===== config.mk =====
export PLATFORM = ihp-sg13g2
export DESIGN_NAME = accel_dot_seq
export DESIGN_NICKNAME = d
export VERILOG_FILES = /design/src/rtl/accel_pkg.sv /design/src/rtl/accel_mac16.sv /design/src/rtl/accel_dot_seq.sv
export SDC_FILE = /design/constraint.sdc
export NUM_CORES = 1
export LEC_CHECK = 0
export BUFFER_PORTS_ARGS = -buffer_cell sg13g2_buf_2
export CAP_MARGIN = 20
export CORE_ASPECT_RATIO = 1.1
export CORE_MARGIN = 20
export CORE_UTILIZATION = 45
export CTS_CLUSTER_SIZE = 5
export DETAILED_ROUTE_END_ITERATION = 8
export GPL_TIMING_DRIVEN = 0
export PLACE_DENSITY = 0.76
export SYNTH_ARGS = -nofsm -noshare
export SYNTH_HDL_FRONTEND = slang
export SYNTH_SLANG_ARGS = --single-unit
export TNS_END_PERCENT = 5

===== constraint.sdc =====
create_clock -name clk -period 5.6 [get_ports clk]
set_clock_uncertainty 0.15 [all_clocks]
set_input_delay 0 -clock clk [delete_from_list [all_inputs] [get_ports clk]]
set_output_delay 0 -clock clk [all_outputs]
set_load 0.02 [all_outputs]

===== src/rtl/accel_pkg.sv =====
// Shared types and register bit positions for the dot-product sequencer.
// The MAC block and the sequencer top import this package.
package accel_pkg;

  typedef enum logic [2:0] {
    IDLE = 3'd0,
    RD_A = 3'd1,
    RD_B = 3'd2,
    MAC  = 3'd3,
    WR   = 3'd4,
    DONE = 3'd5
  } state_t;

  localparam int START_BIT = 0;
  localparam int ABORT_BIT = 1;
  localparam int LEN_LSB   = 8;
  localparam int LEN_MSB   = 15;

  localparam int DONE_BIT  = 0;
  localparam int BUSY_BIT  = 1;
  localparam int OVF_BIT   = 2;

  localparam int ADDR_STEP_DEF = 4;

  // Signed-add overflow: both addends share a sign that the sum does not.
  function automatic logic add_ovf(input logic [31:0] x, input logic [31:0] y,
                                   input logic [31:0] s);
    return (x[31] == y[31]) && (s[31] != x[31]);
  endfunction

endpackage


===== src/rtl/accel_mac16.sv =====
// Signed 16x16 multiply with a wrapping 32-bit accumulator and a sticky overflow flag.
// Clear has priority over enable.
module accel_mac16 import accel_pkg::*; (
  input  logic        clk,
  input  logic        rst_n,
  input  logic        i_clr,
  input  logic        i_en,
  input  logic [15:0] i_a,
  input  logic [15:0] i_b,
  output logic [31:0] o_acc,
  output logic        o_ovf
);

  logic signed [31:0] w_prod;
  logic        [31:0] w_sum;
  logic        [31:0] r_acc;
  logic               r_ovf;

  assign w_prod = $signed(i_a) * $signed(i_b);
  assign w_sum  = r_acc + w_prod;

  always_ff @(posedge clk or negedge rst_n) begin
    if (!rst_n) begin
      r_acc <= '0;
      r_ovf <= 1'b0;
    end else if (i_clr) begin
      r_acc <= '0;
      r_ovf <= 1'b0;
    end else if (i_en) begin
      r_acc <= w_sum;
      if (add_ovf(r_acc, w_prod, w_sum)) r_ovf <= 1'b1;
    end
  end

  assign o_acc = r_acc;
  assign o_ovf = r_ovf;

endmodule


===== src/rtl/accel_dot_seq.sv =====
// Dot-product sequencer: reads vectors A and B from SRAM, accumulates a*b,
// writes the sum just past the end of B and raises a sticky done flag.
//
// state | meaning
// IDLE  | waiting for a start rising edge
// RD_A  | read A[idx]
// RD_B  | read B[idx], capture A[idx]
// MAC   | accumulate A[idx]*B[idx], advance idx
// WR    | write acc to b_base + len*step, latch result
// DONE  | one cycle, done already set, back to IDLE
module accel_dot_seq import accel_pkg::*; #(
  parameter int              ADDR_W    = 13,
  parameter int              DATA_W    = 32,
  parameter int              ADDR_STEP = ADDR_STEP_DEF,
  parameter logic [ADDR_W-1:0] A_BASE  = '0
) (
  input  logic              clk,
  input  logic              rst_n,
  input  logic [15:0]       stat_reg_cal,
  input  logic [15:0]       ram_sel,
  output logic [15:0]       done_reg,
  output logic              seq_rd_en,
  output logic [ADDR_W-1:0] seq_rd_addr,
  input  logic [DATA_W-1:0] seq_rd_data,
  output logic              seq_wr_en,
  output logic [ADDR_W-1:0] seq_wr_addr,
  output logic [DATA_W-1:0] seq_wr_data,
  output logic [31:0]       result
);

  state_t            r_state, w_next;
  logic              r_start_d;
  logic [7:0]        r_len;
  logic [ADDR_W-1:0] r_b_base;
  logic [7:0]        r_idx;
  logic [15:0]       r_a;
  logic              r_done;
  logic [31:0]       r_result;

  logic              w_start_pulse;
  logic              w_busy;
  logic              w_abort;
  logic              w_capture;
  logic              w_mac_en;
  logic              w_wr_fire;
  logic [7:0]        w_len_in;
  logic [8:0]        w_idx_nxt;
  logic [ADDR_W-1:0] w_idx_off;
  logic [ADDR_W-1:0] w_len_off;
  logic [31:0]       w_acc;
  logic              w_ovf;
  logic              w_unused;

  assign w_start_pulse = stat_reg_cal[START_BIT] & ~r_start_d;
  assign w_len_in      = stat_reg_cal[LEN_MSB:LEN_LSB];
  assign w_busy        = (r_state == RD_A) || (r_state == RD_B) ||
                         (r_state == MAC)  || (r_state == WR);
  assign w_abort       = stat_reg_cal[ABORT_BIT] & w_busy;
  assign w_capture     = (r_state == IDLE) & w_start_pulse;
  assign w_idx_nxt     = {1'b0, r_idx} + 9'd1;
  assign w_idx_off     = ADDR_W'(r_idx) * ADDR_W'(ADDR_STEP);
  assign w_len_off     = ADDR_W'(r_len) * ADDR_W'(ADDR_STEP);
  assign w_unused      = ^{ram_sel[15:ADDR_W], seq_rd_data[DATA_W-1:16],
                           stat_reg_cal[LEN_LSB-1:ABORT_BIT+1]};

  accel_mac16 u_mac (
    .clk   (clk),
    .rst_n (rst_n),
    .i_clr (w_capture),
    .i_en  (w_mac_en),
    .i_a   (r_a),
    .i_b   (seq_rd_data[15:0]),
    .o_acc (w_acc),
    .o_ovf (w_ovf)
  );

  always_comb begin
    w_next      = r_state;
    seq_rd_en   = 1'b0;
    seq_rd_addr = '0;
    seq_wr_en   = 1'b0;
    seq_wr_addr = '0;
    seq_wr_data = '0;
    w_mac_en    = 1'b0;
    case (r_state)
      IDLE: if (w_start_pulse) w_next = (w_len_in == 8'd0) ? WR : RD_A;
      RD_A: begin
        seq_rd_en   = 1'b1;
        seq_rd_addr = A_BASE + w_idx_off;
        w_next      = RD_B;
      end
      RD_B: begin
        seq_rd_en   = 1'b1;
        seq_rd_addr = r_b_base + w_idx_off;
        w_next      = MAC;
      end
      MAC: begin
        w_mac_en = 1'b1;
        w_next   = (w_idx_nxt < {1'b0, r_len}) ? RD_A : WR;
      end
      WR: begin
        seq_wr_en   = 1'b1;
        seq_wr_addr = r_b_base + w_len_off;
        seq_wr_data = DATA_W'(w_acc);
        w_next      = DONE;
      end
      DONE:    w_next = IDLE;
      default: w_next = IDLE;
    endcase
    // Abort wins over whatever this cycle would have done.
    if (w_abort) begin
      w_next      = IDLE;
      seq_rd_en   = 1'b0;
      seq_rd_addr = '0;
      seq_wr_en   = 1'b0;
      seq_wr_addr = '0;
      seq_wr_data = '0;
      w_mac_en    = 1'b0;
    end
  end

  assign w_wr_fire = (r_state == WR) & ~w_abort;

  always_ff @(posedge clk or negedge rst_n) begin
    if (!rst_n) begin
      r_state   <= IDLE;
      r_start_d <= 1'b0;
      r_len     <= '0;
      r_b_base  <= '0;
      r_idx     <= '0;
      r_a       <= '0;
      r_done    <= 1'b0;
      r_result  <= '0;
    end else begin
      r_state   <= w_next;
      r_start_d <= stat_reg_cal[START_BIT];
      if (w_capture) begin
        r_len    <= w_len_in;
        r_b_base <= ram_sel[ADDR_W-1:0];
        r_idx    <= '0;
        r_done   <= 1'b0;
        r_result <= '0;
      end
      if (r_state == RD_B) r_a <= seq_rd_data[15:0];
      if (w_mac_en) r_idx <= r_idx + 8'd1;
      if (w_wr_fire) begin
        r_result <= w_acc;
        r_done   <= 1'b1;
      end
    end
  end

  always_comb begin
    done_reg           = '0;
    done_reg[DONE_BIT] = r_done;
    done_reg[BUSY_BIT] = w_busy;
    done_reg[OVF_BIT]  = w_ovf;
  end

  assign result = r_result;

endmodule


===== ihp-sg13g2_excerpts/config.mk =====
# From ihp-sg13g2/config.mk (excerpt)
# A value set with ?= is a default, which the design's own settings replace.
export DONT_USE_CELLS += \
sg13g2_lgcp_1 \
sg13g2_sighold \
sg13g2_slgcp_1 \
sg13g2_dfrbp_2
export MIN_ROUTING_LAYER    ?= Metal2
export MAX_ROUTING_LAYER    ?= Metal5

===== ihp-sg13g2_excerpts/tech.lef =====
# From ihp-sg13g2/lef/sg13g2_tech.lef (excerpt)
LAYER Metal2
  TYPE ROUTING ;
  DIRECTION VERTICAL ;
  PITCH 0.48 ;
  WIDTH 0.20 ;
END Metal2
LAYER Metal3
  TYPE ROUTING ;
  DIRECTION HORIZONTAL ;
  PITCH 0.42 ;
  WIDTH 0.20 ;
END Metal3
LAYER Metal4
  TYPE ROUTING ;
  DIRECTION VERTICAL ;
  PITCH 0.48 ;
  WIDTH 0.20 ;
END Metal4
LAYER Metal5
  TYPE ROUTING ;
  DIRECTION HORIZONTAL ;
  PITCH 0.42 ;
  WIDTH 0.20 ;
END Metal5
# From ihp-sg13g2/lef/sg13g2_stdcell.lef (excerpt)
SITE CoreSite
  CLASS CORE ;
  SIZE 0.48 BY 3.78 ;
END CoreSite

===== ihp-sg13g2_excerpts/setRC.tcl =====
# From ihp-sg13g2/setRC.tcl (excerpt)
# kohm/um and pF/um, for estimates until the routed wires are extracted.
set_layer_rc -layer Metal2 -resistance 2.53519E-03 -capacitance 1.69121E-04
set_layer_rc -layer Metal3 -resistance 1.54329E-03 -capacitance 1.82832E-04
set_layer_rc -layer Metal4 -resistance 6.31424E-04 -capacitance 1.66454E-04
set_layer_rc -layer Metal5 -resistance 6.84051E-04 -capacitance 8.57431E-05
set_wire_rc -signal -resistance 2.07259E-03 -capacitance 1.73072E-04
set_wire_rc -clock -resistance 2.48603E-03 -capacitance 1.44812E-04

===== ihp-sg13g2_excerpts/cells.lib =====
/* An excerpt, not the whole library; the values are those that the flow read. Cells: for some kinds
   of gate, the type with the most instances after synthesis of the first run. It also covers part
   of the worst setup path after layout of the first run. Delay tables are given for some arcs of
   that path. Of an arc's conditions, only those that set its delay on the path are kept. Other
   cells, attributes and tables are omitted. */
/* ihp-sg13g2/lib/sg13g2_stdcell_typ_1p20V_25C.lib */
library (sg13g2_stdcell_typ_1p20V_25C) {
  delay_model : table_lookup;
  capacitive_load_unit (1,pf);
  leakage_power_unit : "1pW";
  time_unit : "1ns";
  voltage_unit : "1V";
  nom_temperature : 25;
  nom_voltage : 1.2;
  operating_conditions (sg13g2_stdcell_typ_1p20V_25C) {
    process : 1;
    temperature : 25;
    voltage : 1.2;
  }
  lu_table_template (TIMING_DELAY_7x7ds1) {
    variable_1 : input_net_transition;
    variable_2 : total_output_net_capacitance;
  }
  cell (sg13g2_a221oi_1) {
    area : 14.5152;
    pin (Y) {
      direction : "output";
      function : "!((A1*A2)+(B1*B2)+C1)";
      timing () {
        related_pin : "C1";
        timing_sense : negative_unate;
        timing_type : combinational;
        when : "(!A1 * !A2 * B1 * !B2)";
        cell_fall (TIMING_DELAY_7x7ds1) {
          index_1 ("0.0186, 0.0966, 0.174, 0.3294, 0.6408, 1.263, 2.5074");
          index_2 ("0.001, 0.0234, 0.039, 0.0648, 0.108, 0.18, 0.3");
          values ( \
            "0.0251661, 0.0766591, 0.111326, 0.168722, 0.264718, 0.424709, 0.691215", \
            "0.0502462, 0.123242, 0.160686, 0.219104, 0.315089, 0.474931, 0.74202", \
            "0.0637931, 0.158347, 0.202122, 0.265656, 0.364101, 0.52419, 0.790467", \
            "0.0815354, 0.211204, 0.267073, 0.344023, 0.454387, 0.620766, 0.887927", \
            "0.104704, 0.288325, 0.364567, 0.465874, 0.603414, 0.796157, 1.0811", \
            "0.132301, 0.394867, 0.504128, 0.643297, 0.830224, 1.07615, 1.41609", \
            "0.161733, 0.529665, 0.689672, 0.893531, 1.15271, 1.49212, 1.93593" \
          );
        }
      }
    }
    pin (A1) {
      direction : "input";
      capacitance : 0.00296655;
    }
    pin (A2) {
      direction : "input";
      capacitance : 0.00300247;
    }
    pin (B1) {
      direction : "input";
      capacitance : 0.00292453;
    }
    pin (B2) {
      direction : "input";
      capacitance : 0.00302059;
    }
    pin (C1) {
      direction : "input";
      capacitance : 0.0028559;
    }
  }
  cell (sg13g2_buf_1) {
    area : 7.2576;
    cell_leakage_power : 110.317;
    pin (X) {
      direction : "output";
      function : "A";
    }
    pin (A) {
      direction : "input";
      capacitance : 0.00226339;
    }
  }
  cell (sg13g2_nand2_1) {
    area : 7.2576;
    cell_leakage_power : 81.2456;
    pin (Y) {
      direction : "output";
      function : "!(A*B)";
    }
    pin (A) {
      direction : "input";
      capacitance : 0.00288593;
    }
    pin (B) {
      direction : "input";
      capacitance : 0.00297812;
    }
  }
  cell (sg13g2_o21ai_1) {
    area : 9.072;
    cell_leakage_power : 126.64;
    pin (Y) {
      direction : "output";
      function : "!((A1+A2)*B1)";
      timing () {
        related_pin : "A2";
        timing_sense : negative_unate;
        timing_type : combinational;
        cell_rise (TIMING_DELAY_7x7ds1) {
          index_1 ("0.0186, 0.0966, 0.174, 0.3294, 0.6408, 1.263, 2.5074");
          index_2 ("0.001, 0.0234, 0.039, 0.0648, 0.108, 0.18, 0.3");
          values ( \
            "0.0584838, 0.216364, 0.323736, 0.501108, 0.797254, 1.29094, 2.11355", \
            "0.0878974, 0.251992, 0.359716, 0.537206, 0.834034, 1.32767, 2.1505", \
            "0.108542, 0.286795, 0.394957, 0.572486, 0.869307, 1.3633, 2.186", \
            "0.138326, 0.351492, 0.466028, 0.646014, 0.942668, 1.43697, 2.25916", \
            "0.182284, 0.454787, 0.590403, 0.787454, 1.09313, 1.58775, 2.4096", \
            "0.246029, 0.602823, 0.773941, 1.01491, 1.36082, 1.8818, 2.7062", \
            "0.341258, 0.812032, 1.03885, 1.34698, 1.78162, 2.39048, 3.28783" \
          );
        }
      }
    }
    pin (A1) {
      direction : "input";
      capacitance : 0.00337155;
    }
    pin (A2) {
      direction : "input";
      capacitance : 0.0033406;
    }
    pin (B1) {
      direction : "input";
      capacitance : 0.00320963;
    }
  }
  cell (sg13g2_xnor2_1) {
    area : 14.5152;
    cell_leakage_power : 194.767;
    pin (Y) {
      direction : "output";
      function : "!(A^B)";
    }
    pin (A) {
      direction : "input";
      capacitance : 0.00562179;
    }
    pin (B) {
      direction : "input";
      capacitance : 0.00508831;
    }
  }
}

======== After elaboration in Yosys (flattened, before gate mapping) ========
Cells that the tools add are included.
storage, ports and cells
  register bits after elaboration ......... 115
  input bits .............................. 66
  output and inout bits ................... 108
  word-level logic and storage cells ...... 69
operators by class
  add/sub/neg operators ................... 5
  $mul .................................... 1
  magnitude comparators ................... 1
  eq/ne operators ......................... 7
  mux-type cells .......................... 28
  bitwise operators ....................... 6
  reduce and logical (&&, ||, !) cells .... 11
operator list
  kind                                           count
  two-way mux 32 bit                             6
  two-way mux 13 bit                             3
  adder 32 bit                                   1
  multiplier 16 x 16 -> 32 bit                   1
  adder 13 x 10 -> 13 bit                        2
  case mux 13 bit (2 select lines)               1
  two-way mux 8 bit                              2
  case mux 3 bit (5 select lines)                1
  two-way mux 3 bit                              4
  two-way mux 1 bit                              11
  adder 8 x 1 -> 9 bit, second input constant    1
  less-than comparator 9 x 8 -> 1 bit            1
  adder 8 x 1 -> 8 bit, second input constant    1
  logical NOT 8 bit                              1
  == test 3 x 2 -> 1 bit, second input constant  2
  nonzero test 2 bit                             3
  bitwise AND 1 bit                              4
  == test 3 x 1 -> 1 bit, second input constant  1
  == test 3 bit, second input constant           1
  logical NOT 3 bit                              1
  logical OR 1 bit                               3
  inequality test 3 bit, second input constant   1
  inverter 1 bit                                 2
  AND reduction 2 bit                            1
  other kinds (4)                                4

======== Longest topological paths before layout ========
Gate-level depths: netlist of the first run.
  depth after elaboration ................. 8
  mapped depth ............................ 50
  mapped depth without buffers ............ 36

======== Cells and area by module ========
From an unflattened synthesis of the first run, not the netlist that was laid out.
second synthesis, totals
  cell total of the unflattened synthesis .. 3261
  area total of the unflattened synthesis .. 37543.8 um^2
by module, submodules not included
  module         times used  cells each  area each (um^2)  sequential area each (um^2)
  accel_mac16    1           2673        28388.5           1616.6
  accel_dot_seq  1           588         9155.2            4017.1

======== Least setup slack after synthesis of the first run ========
No wires, ideal clock.
  path kind ............................... register -> register
  from .................................... reg r_a[2]
  to ...................................... reg u_mac.r_acc[30] (netlist: u_mac.o_acc[30])
  setup time .............................. 0.126 ns
  data arrival time ....................... 5.151 ns
  data required time ...................... 5.324 ns
  path slack .............................. 0.173 ns
  cell stages (with the launch flop) ...... 45
  buffers on the path ..................... 8
  period minus slack after synthesis ...... 5.427 ns
  cell sequence ........................... dfrbpq_1 -> buf_4 -> buf_4 -> nand2_1 -> xor2_1 -> xor2_1 -> xnor2_1 -> xnor2_1 -> xnor2_1 -> a221oi_1 -> xnor2_1 -> xor2_1 -> a22oi_1 -> buf_4 -> a22oi_1 -> buf_8 -> o21ai_1 -> o21ai_1 -> [... 9 more ...] -> o21ai_1 -> a21oi_2 -> o21ai_1 -> buf_4 -> a221oi_1 -> nand3b_1 -> buf_4 -> nor4_2 -> nor4_1 -> o21ai_1 -> buf_2 -> a21o_1 -> a221oi_1 -> nand2b_1 -> a221oi_1 -> xnor2_1 -> or3_1 -> nand3_1
between the ends
  cells in the longest elaborated chain, start to end .. 4
RTL lines
  what                          line                  source
  start: declaration            accel_dot_seq.sv:36   logic [15:0] r_a;
  start signal: assignment      accel_dot_seq.sv:144  if (r_state == RD_B) r_a <= seq_rd_data[15:0];
  multiplier 16 x 16 -> 32 bit  accel_mac16.sv:19     assign w_prod = $signed(i_a) * $signed(i_b);
  adder 32 bit                  accel_mac16.sv:20     assign w_sum = r_acc + w_prod;
  two-way mux 32 bit            accel_mac16.sv:29     end else if (i_en) begin
  two-way mux 32 bit            accel_mac16.sv:26     end else if (i_clr) begin
  end signal: assignment        accel_mac16.sv:30     r_acc <= w_sum;
  end: declaration              accel_mac16.sv:16     logic [31:0] r_acc;
No other way between the ends. The select of a mux whose other input is x is not followed.
A chain may end at the register's enable or synchronous reset.

======== Final worst setup path of the first run ========
  from .................................... reg r_a[3]
  to ...................................... reg u_mac.r_acc[31] (netlist: u_mac.o_acc[31])
The elaborated chain is that of the path after synthesis.

======== The excerpt's cells in the synthesized netlist of the first run ========
instances and area
  cell type                      count  area of all instances (um^2)
  nand2_1                        514    3730.4
  xnor2_1                        454    6589.9
  o21ai_1                        378    3429.2
  buf_1                          291    2112.0
  a221oi_1                       45     653.2
  types not in the excerpt (31)  1779   21862.7
  total                          3461   38377.4

======== Cell delays on the worst setup path of the routed design of the first run ========
With extracted wires. A load is pins plus wire; the timer also models wire resistance, so a delay can differ from the table's value at that load.
launch
  path kind ............................... register -> register
  launch clock arrival .................... 0.2820 ns
arcs
  cell type          arc       transitions   input wire delay (ns)  slew at the input (ns)  load (pF)  arc delay (ns)
  dfrbpq_1           CLK to Q  rise to rise  0.0000                 0.0215                  0.0048     0.1689
  buf_4              A to X    rise to rise  0.0000                 0.0309                  0.0437     0.1116
  buf_4              A to X    rise to rise  0.0011                 0.0584                  0.0210     0.1085
  buf_4              A to X    rise to rise  0.0001                 0.0383                  0.0553     0.1254
  a22oi_1            A2 to Y   rise to fall  0.0008                 0.0700                  0.0062     0.0914
  o21ai_1            A1 to Y   fall to rise  0.0001                 0.0916                  0.0124     0.1752
  buf_2              A to X    rise to rise  0.0002                 0.1582                  0.0070     0.1223
  buf_2              A to X    rise to rise  0.0001                 0.0322                  0.0358     0.1155
  nand3_1            B to Y    rise to fall  0.0004                 0.0819                  0.0137     0.1547
  buf_1              A to X    fall to fall  0.0002                 0.1559                  0.0044     0.1096
  buf_1              A to X    fall to fall  0.0001                 0.0284                  0.0064     0.0702
  buf_1              A to X    fall to fall  0.0001                 0.0294                  0.0042     0.0652
  [... 25 more ...]  n/a       n/a           n/a                    n/a                     n/a        n/a
  o21ai_1            B1 to Y   fall to rise  0.0000                 0.1430                  0.0142     0.1228
  a221oi_1           A1 to Y   rise to fall  0.0002                 0.1716                  0.0041     0.1275
  buf_4              A to X    fall to fall  0.0000                 0.0978                  0.0143     0.1096
  o21ai_1            A2 to Y   fall to rise  0.0001                 0.0281                  0.0071     0.1055
  and3_1             A to X    rise to rise  0.0000                 0.1040                  0.0052     0.1384
  a221oi_1           C1 to Y   rise to fall  0.0001                 0.0411                  0.0054     0.0438
  o21ai_1            A1 to Y   fall to rise  0.0001                 0.1020                  0.0098     0.1600
  a21oi_1            A2 to Y   rise to fall  0.0002                 0.1314                  0.0053     0.1019
  o21ai_1            A1 to Y   fall to rise  0.0000                 0.0612                  0.0125     0.1637
  nand2_1            A to Y    rise to fall  0.0002                 0.1554                  0.0071     0.0978
  xnor2_1            A to Y    fall to fall  0.0001                 0.0724                  0.0049     0.1127
  o21ai_1            A1 to Y   fall to rise  0.0000                 0.0554                  0.0031     0.0951
end of the path
  data arrival time ....................... 6.0505 ns
  data required time ...................... 5.6015 ns
  path slack .............................. -0.4490 ns

==> out/metrics.csv, run 1 <==
metric,value,unit
placed standard-cell area,0.0407,sq mm
violation count after the first detailed-route iteration,1943,
Total Wirelength,102,mm
residual overflow from global routing,0,
Die Width,318,um
register area share after synthesis,14.7,%
kind of path behind the tightest hold check,primary input to flip-flop,
CTS sink count,115,
GR Metal2 Demand/Resource,29.0,%
number of warnings issued by yosys,1,
number of standard cells after synthesis,3461,
unrepaired setup endpoints after global routing,true,
Netlist Area Pre-Place,0.0384,sq mm
violated checks,"max-fanout violations, negative setup slack",
insertion delay to the later sink of the worst-skew pair,0.29,ns
number of synthesized register bits,115,
Routed WL per cell,25.3,um
worst-path maximum fanout,8,
setup slack after layout,-0.449,ns
detailed-route DRC error count,0,
Tap Count,0,
number of primary I/O pins,174,
critical path data required time,5.60,ns
max-fanout violation count,1,
Initial DRT Pass Iterations,5,
"Largest delay share family, worst path",compound AO/OA/AOI/OAI gates,
final core utilization,54.5,%
buffer depth of the longest clock path,3,
starting density of the core,45.7,%
area of the core,0.0840,sq mm
via count normalized by instance count,6.28,
most frequent cells in the layout,"sg13g2_buf_1, sg13g2_nand2_1, sg13g2_xnor2_1",
fraction of final layout cells with drive strength greater than 1,9.72,%
floorplan die height,346,um
Yosys cell types,36,
part of the cycle the worst path needs,108,%
detailed-route via count,25400,
number of buffers created by CTS,49,
growth of design area from synthesis to finish,19.3,%
Clock Pin Slew Worst Setup and Hold Paths,0.02,ns
Final Setup Violations,8,
"Slew Viols, Final",0,
total global routing track utilization,11.6,%
CP endpoint kind,flip-flop,
HPWL after detailed placement,79.4,mm
Worst Max-Slew Pin Slew,0.321,ns
max capacitance violation total,0,
largest net degree at the start of global routing,17,
"most common cell after layout, fill and taps aside",sg13g2_buf_1,
Worst Path Buf+Inv,15,
# port buffers,121,
# H-tree levels,5,
most instantiated flip-flop cell in the synthesis netlist,sg13g2_dfrbpq_1,
result of the run,"finished, violations left",
Final nets,4108,
final weighted congestion in routability-driven placement,0.534,
first-pass GRT wire length,154,mm
FP Rows,80,
shortest clock period the worst path allows after layout,6.05,ns
TritonCTS clock tree,done,
number of antenna violations at the first check in global routing,0,
final standard cell area without fillers,0.0458,sq mm
Clock Tree Root,sg13g2_buf_16,
most frequent cell on the critical path,sg13g2_o21ai_1,
area of the die,0.110,sq mm
type of element launching the critical path,flip-flop,
global routing's busiest layer,Metal2,
mean area per synthesized cell,11.1,sq um
Critical Path Max Stage Delay,0.23,ns
Metal4 GRT Util,0.937,%
Metal3 global-route usage,17.6,%
antenna diode count,0,
critical path's slowest cell,sg13g2_nor4_2,
via count of the first global-routing pass,23000,
FMAX,0.165,GHz
headroom to the max-slew limit,87.2,%
endpoints failing hold,0,
remaining antenna violation count after routing,0,
classification of the worst setup path,flip-flop to flip-flop,
CP Data Arrival Time,6.05,ns
metrics by stage:
stage                     cells  setup TNS (ns)  hold slack, ns  worst slack, ns
after global routing       4053           -5.98          0.0645           -0.842
final                      4053           -2.31          0.0856           -0.449
after detailed placement   3747           -8.31         -0.0407            -1.22
after global placement     3594           -2.63         -0.0407           -0.643
after CTS                  4003           -1.22          0.0574           -0.247
after floorplan            3473               0          -0.118            0.173
logic make-up after synthesis:
kind of cell	count (synthesis)	share of synthesized area [%]
AOI/OAI and AO/OA	823	21.3
xor gates and xnor gates	600	22.7
buffers and inverters	530	10.1
DFF	115	14.7
muxes	35	1.65
other	1	0.0189
and+or+nand+nor	1357	29.6
metal layers:
layer	wire, um	vias to the layer above
Metal5	105	-
Metal4	9780	19
Metal3	43000	1257
Metal2	49600	11600
Metal1	-	12600
synth_stat cells (35+ instances only):
library cell / count / area (sq um)
sg13g2_o21ai_1: 378 / 3430
sg13g2_dfrbpq_1: 115 / 5630
sg13g2_a221oi_1: 45 / 653
sg13g2_xor2_1: 146 / 2120
sg13g2_a22oi_1: 70 / 759
sg13g2_nor2b_1: 51 / 463
sg13g2_buf_1: 291 / 2110
sg13g2_buf_2: 49 / 445
sg13g2_nor3_1: 47 / 426
sg13g2_a21o_1: 79 / 1000
sg13g2_inv_1: 162 / 882
sg13g2_or2_1: 87 / 789
sg13g2_xnor2_1: 454 / 6590
sg13g2_nor2_1: 269 / 1950
sg13g2_nand2b_1: 65 / 590
sg13g2_and2_1: 112 / 1020
sg13g2_nand3_1: 86 / 780
sg13g2_nand2_1: 514 / 3730
sg13g2_mux2_1: 35 / 635
sg13g2_a21oi_1: 242 / 2200
cell type report:
| class | count | area, sq um |
|---|---|---|
| sequential | 115 | 5640 |
| buffer | 358 | 3060 |
| timing repair buffer | 527 | 4700 |
| fill | 4892 | 38300 |
| multi-input combinational | 2815 | 29100 |
| clock buffer | 49 | 2220 |
| clock inverter | 13 | 70.8 |
| inverter | 163 | 900 |
| tie | 13 | 94.3 |
what timing repair did:
item | 4_1_cts | 5_1_grt
setup endpoints to repair | 11 | 11
pin swaps | 124 | 103
gates resized for setup | 124 | 45
setup buffers | 176 | 62
hold endpoints to repair | 25 | 0
hold buffers | 23 | 0
registers in the layout (all words and copies together) (netlist names):
| register | cells |
|---|---|
| r_start_d | 1 |
| u_mac.o_acc | 32 |
| r_a | 16 |
| result | 32 |
| r_done | 1 |
| r_b_base | 13 |
| u_mac.o_ovf | 1 |
| r_state | 3 |
| r_len | 8 |
| r_idx | 8 |
worst paths after layout:
check | from | end | slack (ns) | cells past startpoint
setup / recovery | r_a[3] | u_mac.o_acc[31] | -0.45 | 48
hold / removal | stat_reg_cal[0] | r_start_d | 0.09 | 2
setup reg to reg | r_a[3] | u_mac.o_acc[31] | -0.45 | 48
hold reg to reg | u_mac.o_acc[31] | u_mac.o_acc[31] | 0.14 | 2
max in group asynchronous | rst_n | r_b_base[3] | 4.24 | 6
min in group asynchronous | rst_n | u_mac.o_acc[1] | 0.21 | 3
worst register-to-register path, delay by kind of cell (launching register included):
kind / cells / stage delay [ns]
DFF: 1 / 0.17
xor gates and xnor gates: 3 / 0.41
buffers and inverters: 15 / 1.53
AOI/OAI and AO/OA: 20 / 2.44
and+or+nand+nor: 10 / 1.24
Power of run 1 is not shown: default switching activity piles up to over one toggle a cycle in this logic, so the estimate is an artifact.
==> inputs of run 2 (changes only) <==
- CTS_CLUSTER_DIAMETER: not set -> 100
- PLACE_DENSITY: 0.76 -> 0.74
- TNS_END_PERCENT: 5 -> 1
- clock period: 5.6 -> 7 ns (I/O delays scaled with it)
==> run 2 against run 1 <==
Against the previous run: the run ends with max-fanout violations unresolved; register-to-register slack better by 0.97 ns; worst hold slack got worse by 0.037 ns; cell area shrank 5.0%; sequential share of layout area rose by 0.63 points; via count is 4.7% lower; global-route usage decreased by 0.23 points; utilization is 2.7 points lower; die area unchanged; non-clock buffer count down 206; count of clock-buffer cells in the layout stayed put; critical path depth is 2 lower; cell count is 5.1% lower; critical path type unchanged; largest cell class unchanged.
==> out/metrics.csv, run 2 (synthesized netlist as in run 1, its figures left out) <==
metric,value,unit,change
area occupied by multi-input gates,0.0289,sq mm,-0.70%
growth of design area from synthesis to finish,13.4,%,
total negative setup slack,0,ns,+2.31 ns
Worst R2R Start,r_a[6],,
Metal4 GRT Util,0.777,%,-0.16 points
detailed-route via count,24200,,-4.7%
Final Setup Violations,0,,-8
Metal3 global-route usage,17.5,%,-0.13 points
GR Metal2 Demand/Resource,28.3,%,-0.72 points
violation count after the first detailed-route iteration,1706,,-12%
Register-to-Register Path Depth,46,,-4.2%
Final nets,3902,,-5.0%
via count normalized by instance count,6.30,,+0.37%
TritonCTS clock tree,done,,
first-pass GRT wire length,150,mm,-2.8%
final weighted congestion in routability-driven placement,0.524,,-1.8%
shortest clock period the worst path allows after layout,6.48,ns,+0.428 ns
global routing's busiest layer,Metal2,,
filler instances,5145,,+5.2%
critical path's slowest cell,sg13g2_buf_1,,
R2R Path End,u_mac.o_acc[30],,
violated checks,max-fanout violations,,
floorplan die height,346,um,unchanged
Clock Tree Root,sg13g2_buf_16,,
FP Rows,80,,unchanged
area of the die,0.110,sq mm,unchanged
Clock Pin Slew Worst Setup and Hold Paths,0.02,ns,about the same
number of antenna violations at the first check in global routing,0,,unchanged
headroom to the max-slew limit,86.3,%,-0.86 points
HPWL after detailed placement,80.8,mm,+1.7%
detailed-route DRC error count,0,,unchanged
CP endpoint kind,flip-flop,,
antenna diode count,0,,unchanged
type of element launching the critical path,flip-flop,,
part of the cycle the worst path needs,92.5,%,-15 points
Total Wirelength,98.9,mm,-3.5%
residual overflow from global routing,0,,unchanged
Routed WL per cell,25.7,um,+1.7%
"most common cell after layout, fill and taps aside",sg13g2_nand2_1,,
Critical Path Source,r_a[6],,
"Largest delay share family, worst path",compound AO/OA/AOI/OAI gates,,
FMAX,0.154,GHz,-6.6%
Worst Path Buf+Inv,12,,-3
endpoints failing hold,0,,unchanged
unrepaired setup endpoints after global routing,true,,
most frequent cell on the critical path,sg13g2_o21ai_1,,
critical path data required time,7.03,ns,+1.43 ns
Reg2Reg Setup Slack,0.52,ns,+0.97 ns
Tap Count,0,,unchanged
max-fanout violation count,1,,unchanged
fraction of final layout cells with drive strength greater than 1,7.36,%,-2.4 points
Worst Max-Slew Pin Slew,0.342,ns,+0.0216 ns
remaining antenna violation count after routing,0,,unchanged
number of primary I/O pins,174,,unchanged
"Slew Viols, Final",0,,unchanged
most frequent cells in the layout,"sg13g2_nand2_1, sg13g2_xnor2_1, sg13g2_buf_1",,
classification of the worst setup path,flip-flop to flip-flop,,
result of the run,"finished, violations left",,
buffer depth of the longest clock path,3,,unchanged
largest net degree at the start of global routing,17,,unchanged
total global routing track utilization,11.4,%,-0.23 points
max capacitance violation total,0,,unchanged
kind of path behind the tightest hold check,primary input to async pin,,
CTS sink count,115,,unchanged
insertion delay to the later sink of the worst-skew pair,0.30,ns,about the same
Die Width,318,um,unchanged
starting density of the core,45.7,%,unchanged
via count of the first global-routing pass,22300,,-3.1%
Reg area,0.00563,sq mm,about the same
number of buffers created by CTS,49,,unchanged
# port buffers,121,,unchanged
Initial DRT Pass Iterations,5,,unchanged
# H-tree levels,5,,unchanged
Critical Path Max Stage Delay,0.33,ns,+0.10 ns
CP Data Arrival Time,6.51,ns,+0.46 ns
worst-path maximum fanout,8,,unchanged
area of the core,0.0840,sq mm,unchanged
==> run 2: cell count changes in the layout (fill, tap and decap cells not counted), moves of 5 or more <==
cell | before | now
sg13g2_buf_4 | 29 | 24
sg13g2_a21oi_1 | 228 | 242
sg13g2_inv_2 | 7 | 1
sg13g2_buf_1 | 592 | 448
sg13g2_nand2_1 | 503 | 514
sg13g2_buf_2 | 211 | 180
sg13g2_inv_1 | 169 | 175
sg13g2_buf_8 | 28 | 4
sg13g2_a21oi_2 | 23 | 9
sg13g2_nand2_2 | 14 | 3
==> run 2: worst max-delay path by stage <==
| stage | depth (start not counted) | endpoint | slack, ns |
|---|---|---|---|
| finish | 46 | u_mac.o_acc[30] | 0.52 |
| global route | 45 | u_mac.o_acc[31] | -0.008 |
| CTS | 46 | u_mac.o_acc[30] | 0.08 |
| detailed placement | 46 | u_mac.o_acc[30] | 0.08 |
| global placement | 44 | u_mac.o_acc[30] | 0.76 |
| floorplan | 44 | u_mac.o_acc[30] | 1.57 |
==> run 2: cell type report <==
cell class,count,area share (%)
timing repair buffer,312,6.23
clock buffer,49,5.11
buffer,367,6.88
clock inverter,13,0.163
sequential,115,12.9
inverter,163,2.04
multi-input combinational,2815,66.4
tie,13,0.217
==> run 2: timing repair <==
action | 4_1_cts | 5_1_grt
gates resized for setup | 0 | 11
setup buffers | 0 | 16
hold buffers | 23 | 0
setup endpoints to repair | 0 | 7
endpoints found under the hold margin | 25 | 0
==> run 2: through the flow <==
stage                     util [%]  cells  cell area [sq um]  worst slack [ns]  hold slack (ns)
after floorplan                  -   3473              38500              1.57           -0.118
after global placement        47.1   3594              39600             0.761          -0.0423
after detailed placement      48.4   3746              40700            0.0765          -0.0375
after CTS                     51.6   3831              43300            0.0820           0.0503
after global routing          51.8   3847              43500          -0.00777           0.0530
final                         51.8   3847              43500             0.523           0.0491
==> run 2: per-layer routing <==
metal | vias to the layer above | share of wire [%] | routed length (um)
Metal2 | 11000 | 49 | 48100
Metal4 | 20 | 8.5 | 8420
Metal1 | 12200 | - | -
Metal5 | - | 0.16 | 157
Metal3 | 1046 | 43 | 42200
Power of run 2 is left out for the same reason.
==> inputs of run 3 (changes only) <==
- CORE_UTILIZATION: 45 -> 63
- PLACE_DENSITY: 0.74 -> 0.85
==> run 3 against run 2 <==
Against the previous run: the flow still finishes with violations (max-fanout violations); worst hold slack better by 0.0030 ns; global-route usage is 4.7 points higher; cell count is 0.42% higher; routed wire length is 5.0% higher; critical path type unchanged.
==> out/metrics.csv, run 3 (synthesized netlist as in run 1, its figures left out) <==
metric,value,unit,change
result of the run,"finished, violations left",,
violated checks,max-fanout violations,,
Worst R2R Start,r_a[0],,
Cells on Worst Hold Path,3,,
"Largest delay share family, worst path",compound AO/OA/AOI/OAI gates,,
Final Non-Filler Cells,3863,,+0.42%
number of antenna violations at the first check in global routing,0,,unchanged
largest net degree at the start of global routing,17,,unchanged
"most common cell after layout, fill and taps aside",sg13g2_nand2_1,,
detailed-route DRC error count,0,,unchanged
filler instances,2924,,-43%
Tap Count,0,,unchanged
area of the die,0.0823,sq mm,-25%
Register-to-Register Path Depth,52,,+13%
number of buffers created by CTS,49,,unchanged
Reg area,0.00563,sq mm,unchanged
area of the core,0.0594,sq mm,-29%
via count normalized by instance count,6.68,,+6.0%
violation count after the first detailed-route iteration,2300,,+35%
minimum hold slack,0.0520,ns,+0.00297 ns
Total Wirelength,104,mm,+5.0%
most frequent cells in the layout,"sg13g2_nand2_1, sg13g2_xnor2_1, sg13g2_buf_1",,
most frequent cell on the critical path,sg13g2_buf_2,,
headroom to the max-slew limit,86.0,%,-0.33 points
Initial DRT Pass Iterations,5,,unchanged
remaining antenna violation count after routing,0,,unchanged
type of element launching the critical path,flip-flop,,
total negative setup slack,0,ns,unchanged
Worst Min Path Start,ram_sel[6],,
via count of the first global-routing pass,23000,,+3.4%
critical path's slowest cell,sg13g2_buf_1,,
floorplan die height,299,um,-14%
max capacitance violation total,0,,unchanged
Clock Tree Root,sg13g2_buf_8,,
insertion delay to the later sink of the worst-skew pair,0.37,ns,+0.07 ns
fraction of final layout cells with drive strength greater than 1,7.53,%,+0.18 points
Reg2Reg Setup Slack,0.38,ns,-0.15 ns
antenna diode count,0,,unchanged
detailed-route via count,25800,,+6.5%
FP Rows,67,,-16%
setup slack after layout,0.376,ns,-0.147 ns
Critical Path Max Stage Delay,0.19,ns,-0.14 ns
R2R Path End,u_mac.o_acc[30],,
Worst Max-Slew Pin Slew,0.351,ns,+0.00823 ns
first-pass GRT wire length,158,mm,+5.1%
buffer depth of the longest clock path,3,,unchanged
worst-path maximum fanout,8,,unchanged
number of primary I/O pins,174,,unchanged
instance count after placement with tap cells included,3747,,+0.027%
Die Width,275,um,-14%
"Slew Viols, Final",0,,unchanged
TritonCTS clock tree,done,,
HPWL after detailed placement,82.5,mm,+2.2%
final weighted congestion in routability-driven placement,0.550,,+4.9%
kind of path behind the tightest hold check,primary input to flip-flop,,
Worst Path Buf+Inv,17,,+5
part of the cycle the worst path needs,94.6,%,+2.1 points
CTS sink count,115,,unchanged
endpoints failing hold,0,,unchanged
Final nets,3918,,+0.41%
max-fanout violation count,1,,unchanged
classification of the worst setup path,flip-flop to flip-flop,,
CP endpoint kind,flip-flop,,
critical path data required time,7.11,ns,+0.08 ns
hold path endpoint,r_b_base[6],,
starting density of the core,64.6,%,+19 points
Final Setup Violations,0,,unchanged
Clock Pin Slew Worst Setup and Hold Paths,0.03,ns,about the same
growth of design area from synthesis to finish,12.0,%,
CP Data Arrival Time,6.73,ns,+0.22 ns
# H-tree levels,5,,unchanged
total global routing track utilization,16.0,%,+4.7 points
# port buffers,121,,unchanged
residual overflow from global routing,0,,unchanged
Routed WL per cell,26.9,um,+4.5%
FMAX,0.151,GHz,-2.2%
pre-CTS setup slack,0.00207,ns,-0.0744 ns
shortest clock period the worst path allows after layout,6.62,ns,+0.147 ns
area occupied by multi-input gates,0.0289,sq mm,about the same
run 3: how the worst max path moves through the flow:
stage                      start         endpoint  slack [ns]  cells after the start
after CTS                 r_a[1]  u_mac.o_acc[30]       0.003                     45
final                     r_a[0]  u_mac.o_acc[30]        0.38                     52
after detailed placement  r_a[1]  u_mac.o_acc[30]       0.002                     45
after global placement    r_a[2]  u_mac.o_acc[30]        0.81                     41
after floorplan           r_a[2]  u_mac.o_acc[30]        1.57                     44
after global routing      r_a[1]  u_mac.o_acc[31]       -0.03                     46
run 3: stage by stage:
stage / instance area, sq um / utilization, %
after floorplan: 38500 / -
after global placement: 39600 / 66.6
after detailed placement: 40700 / 68.4
after CTS: 42700 / 71.9
after global routing: 43000 / 72.3
final: 43000 / 72.3
run 3: worst reg2reg max path, delay by kind of cell (launching register included):
family	cells	stage delay (ns)
DFF	1	0.17
buffers and inverters	17	2.14
xor gates and xnor gates	1	0.14
AOI/OAI and AO/OA	24	2.68
and+or+nand+nor	10	1.20
run 3: repair_timing:
| action | CTS | global route |
|---|---|---|
| setup buffers | 0 | 25 |
| hold buffers | 29 | 0 |
| endpoints found under the setup margin | 0 | 7 |
| hold endpoints to repair | 27 | 0 |
| gates resized for setup | 0 | 17 |
run 3: layout make-up:
| cell class | count | share of cell area [%] |
|---|---|---|
| multi-input cells | 2815 | 67.2 |
| flip-flops and latches | 115 | 13.1 |
| plain buffers | 367 | 6.97 |
| repair buffers | 328 | 6.73 |
| clock buffers | 49 | 3.50 |
| inverters | 163 | 2.07 |
| tie cells | 13 | 0.220 |
| clock inverters | 13 | 0.165 |
run 3: per-layer routing:
layer | global-route usage, % | vias up | routed length [um]
Metal3 | 23.0 | 1954 | 41800
Metal2 | 40.5 | 11600 | 47400
Metal4 | 2.57 | 59 | 13800
Metal5 | 0.170 | - | 752
Metal1 | - | 12200 | -
Power of run 3 is left out for the same reason.
